$ cat config.mk
export PLATFORM = ihp-sg13g2
export DESIGN_NAME = debug_halt_seq
export DESIGN_NICKNAME = d
export VERILOG_FILES = /design/src/rtl/halt_pkg.sv /design/src/rtl/debug_halt_seq.sv
export SDC_FILE = /design/constraint.sdc
export NUM_CORES = 1
export LEC_CHECK = 0
export ABC_AREA = 1
export BUFFER_PORTS_ARGS = -buffer_cell sg13g2_buf_1
export CAP_MARGIN = 0
export CORE_MARGIN = 25
export CORE_UTILIZATION = 50
export CTS_CLUSTER_DIAMETER = 40
export DETAILED_ROUTE_END_ITERATION = 16
export PLACE_DENSITY = 0.81
export SETUP_SLACK_MARGIN = 0.2
export SYNTH_ARGS = -nofsm -noshare
export SYNTH_HDL_FRONTEND = slang
export SYNTH_SLANG_ARGS = --single-unit
$ cat constraint.sdc
create_clock -name clk -period 1.74 [get_ports clk]
set_input_delay 0.261 -clock clk [delete_from_list [all_inputs] [get_ports clk]]
set_output_delay 0.261 -clock clk [all_outputs]
set_load 0.02 [all_outputs]
$ cat src/rtl/halt_pkg.sv
// Shared types for the debug halt sequencer: FSM states, halt causes and
// the retire-stage trap priority decode.
package halt_pkg;

    typedef enum logic [2:0] {
        RUN        = 3'd0,
        DRAIN      = 3'd1,
        HALTED     = 3'd2,
        STEP_ISSUE = 3'd3,
        STEP_WAIT  = 3'd4
    } halt_state_e;

    typedef enum logic [2:0] {
        CAUSE_NONE    = 3'd0,
        CAUSE_SYSTEM  = 3'd1,
        CAUSE_MISPC   = 3'd2,
        CAUSE_MISADDR = 3'd3,
        CAUSE_DEBUG   = 3'd4,
        CAUSE_STEP    = 3'd5,
        CAUSE_TIMEOUT = 3'd6
    } halt_cause_e;

    // Misaligned fetch outranks misaligned access, which outranks ecall/ebreak.
    function automatic halt_cause_e trap_cause(input logic mis_pc,
                                               input logic mis_addr,
                                               input logic sys);
        if (mis_pc)        return CAUSE_MISPC;
        else if (mis_addr) return CAUSE_MISADDR;
        else if (sys)      return CAUSE_SYSTEM;
        else               return CAUSE_NONE;
    endfunction

endpackage

$ cat src/rtl/debug_halt_seq.sv
// Halt / resume / single-step sequencer for the pipeline core. Traps halt
// with a flush; debugger halts drain first and fall back to a forced flush.
module debug_halt_seq
    import halt_pkg::*;
#(
    parameter int unsigned XLEN         = 32,
    parameter int unsigned DRAIN_MAX    = 15,
    parameter bit          RESET_HALTED = 1'b0
) (
    input  logic            clk,
    input  logic            reset,
    input  logic            system,
    input  logic            misaligned_pc,
    input  logic            misaligned_addr,
    input  logic            halt_req,
    input  logic            resume_req,
    input  logic            step_req,
    input  logic            retire_valid,
    input  logic [XLEN-1:0] retire_pc,
    input  logic            pipe_empty,
    output logic            fetch_en,
    output logic            flush,
    output logic            halted,
    output logic [2:0]      halt_cause,
    output logic [XLEN-1:0] halt_pc,
    output logic            resume_ack
);

    localparam int unsigned CW = $clog2(DRAIN_MAX + 1);

    halt_state_e     r_state;
    halt_cause_e     r_cause;
    logic [XLEN-1:0] r_halt_pc;
    logic [CW-1:0]   r_cnt;
    logic            r_flush;
    logic            r_resume_ack;

    halt_cause_e     w_trap_cause;
    logic            w_trap;
    logic            w_timeout;

    assign w_trap_cause = trap_cause(misaligned_pc, misaligned_addr, system);
    assign w_trap       = (w_trap_cause != CAUSE_NONE);
    assign w_timeout    = (r_cnt == CW'(DRAIN_MAX - 1));

    always_ff @(posedge clk) begin
        if (reset) begin
            r_state      <= RESET_HALTED ? HALTED : RUN;
            r_cause      <= CAUSE_NONE;
            r_halt_pc    <= '0;
            r_cnt        <= '0;
            r_flush      <= 1'b0;
            r_resume_ack <= 1'b0;
        end else begin
            r_flush      <= 1'b0;
            r_resume_ack <= 1'b0;
            // Traps pre-empt everything except an already-halted core.
            if (r_state != HALTED && w_trap) begin
                r_state   <= HALTED;
                r_cause   <= w_trap_cause;
                r_halt_pc <= retire_pc;
                r_flush   <= 1'b1;
            end else begin
                case (r_state)
                    RUN: begin
                        if (halt_req) begin
                            r_state <= DRAIN;
                            r_cnt   <= '0;
                        end
                    end
                    DRAIN: begin
                        if (retire_valid) r_halt_pc <= retire_pc;
                        if (pipe_empty) begin
                            r_state <= HALTED;
                            r_cause <= CAUSE_DEBUG;
                        end else if (w_timeout) begin
                            r_state <= HALTED;
                            r_cause <= CAUSE_TIMEOUT;
                            r_flush <= 1'b1;
                        end else if (r_cnt != CW'(DRAIN_MAX)) begin
                            r_cnt <= r_cnt + CW'(1);
                        end
                    end
                    HALTED: begin
                        if (resume_req) begin
                            r_state      <= RUN;
                            r_cause      <= CAUSE_NONE;
                            r_resume_ack <= 1'b1;
                        end else if (step_req) begin
                            r_state <= STEP_ISSUE;
                        end
                    end
                    STEP_ISSUE: begin
                        r_state <= STEP_WAIT;
                        r_cnt   <= '0;
                    end
                    STEP_WAIT: begin
                        if (retire_valid) begin
                            r_state   <= HALTED;
                            r_cause   <= CAUSE_STEP;
                            r_halt_pc <= retire_pc;
                        end else if (w_timeout) begin
                            r_state <= HALTED;
                            r_cause <= CAUSE_TIMEOUT;
                            r_flush <= 1'b1;
                        end else if (r_cnt != CW'(DRAIN_MAX)) begin
                            r_cnt <= r_cnt + CW'(1);
                        end
                    end
                    default: r_state <= RUN;
                endcase
            end
        end
    end

    assign fetch_en   = (r_state == RUN) || (r_state == STEP_ISSUE);
    assign halted     = (r_state == HALTED);
    assign flush      = r_flush;
    assign halt_cause = r_cause;
    assign halt_pc    = r_halt_pc;
    assign resume_ack = r_resume_ack;

endmodule

* Yosys cells after proc, flatten, opt, wreduce, memory -nomap -nowiden
Index checks and enable logic that the tools add are counted.
Cells by class: mux-type cells 32, bitwise logic cells 2, equality and inequality tests 14, reduce and logical (&&, ||, !) cells 16, $add $sub $neg 1
Operator list (count):
- 2-to-1 mux 32 bit | 3
- 2-to-1 mux 3 bit | 11
- 2-to-1 mux 4 bit | 5
- one-hot mux 4 bit (4 select lines) | 1
- one-hot mux 3 bit (5 select lines) | 1
- one-hot mux 3 bit (3 select lines) | 1
- AND reduction 2 bit | 4
- nonzero test 4 bit | 2
- equality test 3 x 2 -> 1 bit (second input constant) | 2
- 2-to-1 mux 1 bit | 6
- 2-to-1 mux 2 bit | 3
- != test 2 bit (second input constant) | 3
- != test 3 x 2 -> 1 bit (second input constant) | 2
- != test 3 bit (second input constant) | 2
- AND reduction 5 bit | 1
- adder 4 x 1 -> 4 bit (second input constant) | 1
- equality test 4 bit (second input constant) | 1
- != test 4 x 3 -> 1 bit (second input constant) | 1
- != test 4 bit (second input constant) | 1
- nonzero test 2 bit | 2
- OR reduction 2 bit | 2
- equality test 3 x 1 -> 1 bit (second input constant) | 1
- equality test 3 bit (second input constant) | 1
- zero test 3 bit | 1
- other kinds (6) | 7
Storage, ports and cells: output and inout port bits 39, input bits 42, logic and storage cells 72, flip-flop bits (word level) 44

* Logic depth before layout (Yosys ltp)
depth in word-level cells 7, mapped depth 9, mapped depth without buffers 9

* Worst setup path before layout
No wires, ideal clock.
path kind reg2reg, start point reg r_state[2], end point reg r_halt_pc[10] (netlist: halt_pc[10]), clock period less this slack 1004 ps, cell stages (with the launch flop) 9, library setup time 124 ps, data required time 1616 ps, buffers on the path 2, setup slack 736 ps, arrival 880 ps, cells stage by stage dfrbpq_1 inv_4 nor3_2 nor2_2 o21ai_1 buf_4 buf_8 o21ai_1 a21oi_1
On the way: longest elaborated chain between the ends 4, elaborated cells on any way between the ends 9, those cells by class eq/ne: 3; mux: 1; reduce/logical: 5
RTL lines:
- from (decl) | RTL line debug_halt_seq.sv:31 | halt_state_e r_state;
- from (signal assigned) | RTL line debug_halt_seq.sv:48 | r_state <= RESET_HALTED ? HALTED : RUN;
- equality test 3 x 1 -> 1 bit, or another cell as far along | RTL line debug_halt_seq.sv:64 | case (r_state)
- OR reduction 2 bit (no line) / logical AND 1 bit (equally long branches)
- nonzero test 2 bit (no line)
- AND reduction 2 bit (no line)
- to (signal assigned) | RTL line debug_halt_seq.sv:61 | r_halt_pc <= retire_pc;
- to (signal assigned) | RTL line debug_halt_seq.sv:72 | if (retire_valid) r_halt_pc <= retire_pc;
- to (signal assigned) | RTL line debug_halt_seq.sv:101 | r_halt_pc <= retire_pc;
- to (decl) | RTL line debug_halt_seq.sv:33 | logic [XLEN-1:0] r_halt_pc;
Parallel ways exist; a longest one is shown, timed or not. A chain may end at the register's enable or synchronous reset.

* Worst setup path in the final report
start point reg r_state[2], end point reg r_halt_pc[9] (netlist: halt_pc[9])
Same word-level chain as after synthesis.

==> summary.txt <==
Status
  – Outcome: finished clean

Synthesis
  – Synthesized cell area: 3930 um^2
  – Average cell area after synthesis: 15.5 um^2
  – Share of synthesized area occupied by flip-flops and latches: 54.8%
  – Register bit total from synthesis: 44
  – Most common cell in the netlist: sg13g2_inv_1
  – Post-synth cell types: 26
  – Gate Count Post-Synth: 254
  – Most used flip-flop cell after synthesis: sg13g2_dfrbpq_1
  – Number of synthesis warnings: 1
  – Commonest cells in the netlist: 46 x sg13g2_inv_1, 44 x sg13g2_dfrbpq_1, 43 x sg13g2_a21oi_1, 41 x sg13g2_o21ai_1, 19 x sg13g2_nand2_1
  – Top cell type's share of synthesized area: 54.8%
  – Yosys top cell by area: sg13g2_dfrbpq_1
  – Top area cells in the synthesized netlist: sg13g2_dfrbpq_1 55%, sg13g2_a21oi_1 9.9%, sg13g2_o21ai_1 9.5%, sg13g2_inv_1 6.4%, sg13g2_nand2_1 3.5%

Final layout
  – Area used by multi-input combinational logic: 1350 um^2
  – Fraction of layout cells with a size suffix above 1: 6.00%
  – Filler instances: 417
  – Flip-flop and latch area: 2160 um^2
  – Post-synthesis to final-layout area growth: 26.9%
  – Nets: 440
  – ANT cells: 0
  – Fin cells: 400

Hold path
  – Classification of the worst-slack hold path: primary input to flop
  – Worst hold path startpoint: retire_pc[10]

Die
  – Height of the die: 139 um
  – Area of the die: 19,200 um^2
  – Inserted tap cell count: 0
  – Number of ports placed on the die boundary: 81
  – Width of the die: 139 um
  – Effective utilization at floorplan: 51.5%
  – Site Rows: 23
  – Core Footprint: 7640 um^2

Timing
  – Hold violation count in the final report: 0
  – Final Max Tran Viols: 0
  – Post-route clock period utilization: 77.0%
  – Final critical path time including I/O delays and setup: 1.34 ns
  – Clock Skews: 0.00221 ns
  – Setup repair after global routing missed its margin: false
  – Worst Tran Pin Value: 0.248 ns
  – Worst slew margin: 90.1%
  – Timing-limited maximum frequency: 0.747 GHz
  – Final number of setup-violating endpoints: 0
  – Max-fanout violation count: 0
  – Accumulated negative setup slack: 0 ns

Route
  – First drt pass iteration count: 4
  – Total number of vias: 1,999
  – Routed WL: 8520 um
  – Iteration-0 DRC count of the detailed router: 88
  – Residual DRC count: 0
  – Vias/cell: 5.00
  – Routed WL per cell: 21.3 um
  – Number of nets still failing antenna checks after routing: 0

Critical path
  – Worst reg-to-reg setup slack: 0.40 ns
  – Worst reg2reg startpoint: r_state[2]
  – Cells along the critical path: inv_4, nor3_2, nor2_2, o21ai_1, buf_2, buf_1, buf_1, o21ai_1, a21oi_1
  – Origin of the worst setup path: r_state[2]
  – Crit path largest cell delay: 0.27 ns
  – Critical path fanouts, max: 7
  – Type of element launching the critical path: flop
  – CP Depth: 9
  – Arr. time, crit path: 1.45 ns
  – Destination of the worst register-to-register timing path: halt_pc[9]
  – Category of the most critical setup path: flop to flop
  – Worst-path cell with the longest stage delay: sg13g2_dfrbpq_1
  – Depth of the worst register-to-register path: 9
  – Dominant delay contributor by cell family on the critical path: buffers and inverters
  – Critical Path End Type: flop
  – WP buf/inv: 4
  – Endpoint of the worst setup timing path: halt_pc[9]
  – Crit path required time: 1.85 ns

Clocking
  – Clock latency on the worst-skew pair: 0.23 ns
  – Worst-path clk slew: 0.05 ns
  – CTS tree: done
  – CTS Sinks: 44
  – Clock H-tree levels: 3
  – Number of buffers between clock root and the deepest sink: 2
  – Total CTS buffers: 9
  – CTS Root Cell: sg13g2_buf_4
  – Post-cts hold buffer count: 0

GRT
  – Grt total ovfl: 0
  – Metal3 Resource Use GR: 9.96%
  – Global routing usage on Metal2: 15.7%
  – Initial antenna violation count: 0
  – Maximum number of pins on one net before global-route repair: 9
  – Overall fraction of global-route tracks in use: 6.25%
  – GRT Max-Usage Layer: Metal2
  – Vias in the first global route: 2,055
  – Metal4 Use GR: 0%
  – Wire length of the first global-routing pass: 13,200 um

Pwr
  – Power Total: 2.30 mW
  – Static leakage: 182 nW
  – Worst VDD drop: 5.60 mV
  – Total power per unit cell area: 460 nW/um^2

Placement
  – Post-DP HPWL: 7230 um
  – Placed cell count: 383
  – Last weighted congestion value of the routability-driven placer: 0.538
  – Buffers on Ports: 80

Flow run
  – Max Cap Violations: 0
## metrics by stage
step | hold slack [ns] | setup slack [ns] | cell area, um^2 | utilization [%]
after CTS | 0.173 | 0.208 | 4960 | 65.0
final | 0.186 | 0.400 | 4990 | 65.4
after global routing | 0.168 | 0.280 | 4990 | 65.4
after floorplan | 0.288 | 0.736 | 4240 | -
after global placement | 0.282 | 0.384 | 4810 | 63.0
after detailed placement | 0.284 | 0.232 | 4810 | 63.0
## worst min path at each step
stage                          to  depth (start not counted)
global placement    halt_cause[2]                          2
detailed placement  halt_cause[2]                          2
CTS                   halt_pc[10]                          3
global route          halt_pc[10]                          3
finish                halt_pc[10]                          3
floorplan                r_cnt[2]                          2
## sequential cells by signal, summed over array words and instances (netlist names)
name	count
r_cnt	4
halt_pc	32
halt_cause	3
resume_ack	1
r_state	3
flush	1
## where the power goes
| part | internal, mW | switching [mW] | total [mW] |
|---|---|---|---|
| registers | 1.49 | 0.0375 | 1.53 |
| clock network | 0.197 | 0.218 | 0.415 |
| logic | 0.115 | 0.239 | 0.355 |
| total | 1.80 | 0.495 | 2.30 |
## final cells by class
type	instances	area share (%)
clock buffer	9	2.62
inverter	49	5.53
multi-input combinational	149	27.0
timing repair buffer	101	14.9
sequential	44	43.2
tie	44	6.40
clock inverter	4	0.436
## placed cells by master, fill, tap and decap left out, types with 7 or more instances in the layout
master           instances
sg13g2_buf_1            99
sg13g2_tiehi            44
sg13g2_a21oi_1          43
sg13g2_buf_4            10
sg13g2_dfrbpq_1         44
sg13g2_inv_1            50
sg13g2_o21ai_1          41
sg13g2_nor3_1            7
sg13g2_nand3_1           7
sg13g2_nor2_1           13
sg13g2_nand2_1          19
## what timing repair did
item | 4_1_cts | 5_1_grt
gates resized for setup | 0 | 0
setup endpoints to repair | 0 | 21
setup buffers | 0 | 4
## layer usage
| layer | share of wire, % | routed length (um) |
|---|---|---|
| Metal5 | 0 | 0 |
| Metal4 | 1.8 | 154 |
| Metal3 | 45 | 3840 |
| Metal2 | 53 | 4530 |
## kinds of logic after synthesis
family | synth area share [%]
simple gates | 13.5
xor+xnor | 0.369
buf+inv | 10.8
other cells | 0.185
flops | 54.8
compound gates | 20.4
## worst min-delay path: stages
cell and delay, ns:
sg13g2_buf_1 0.05, sg13g2_inv_1 0.03, sg13g2_a21oi_1 0.04
No activity file was read; power rests on OpenSTA's default activity.
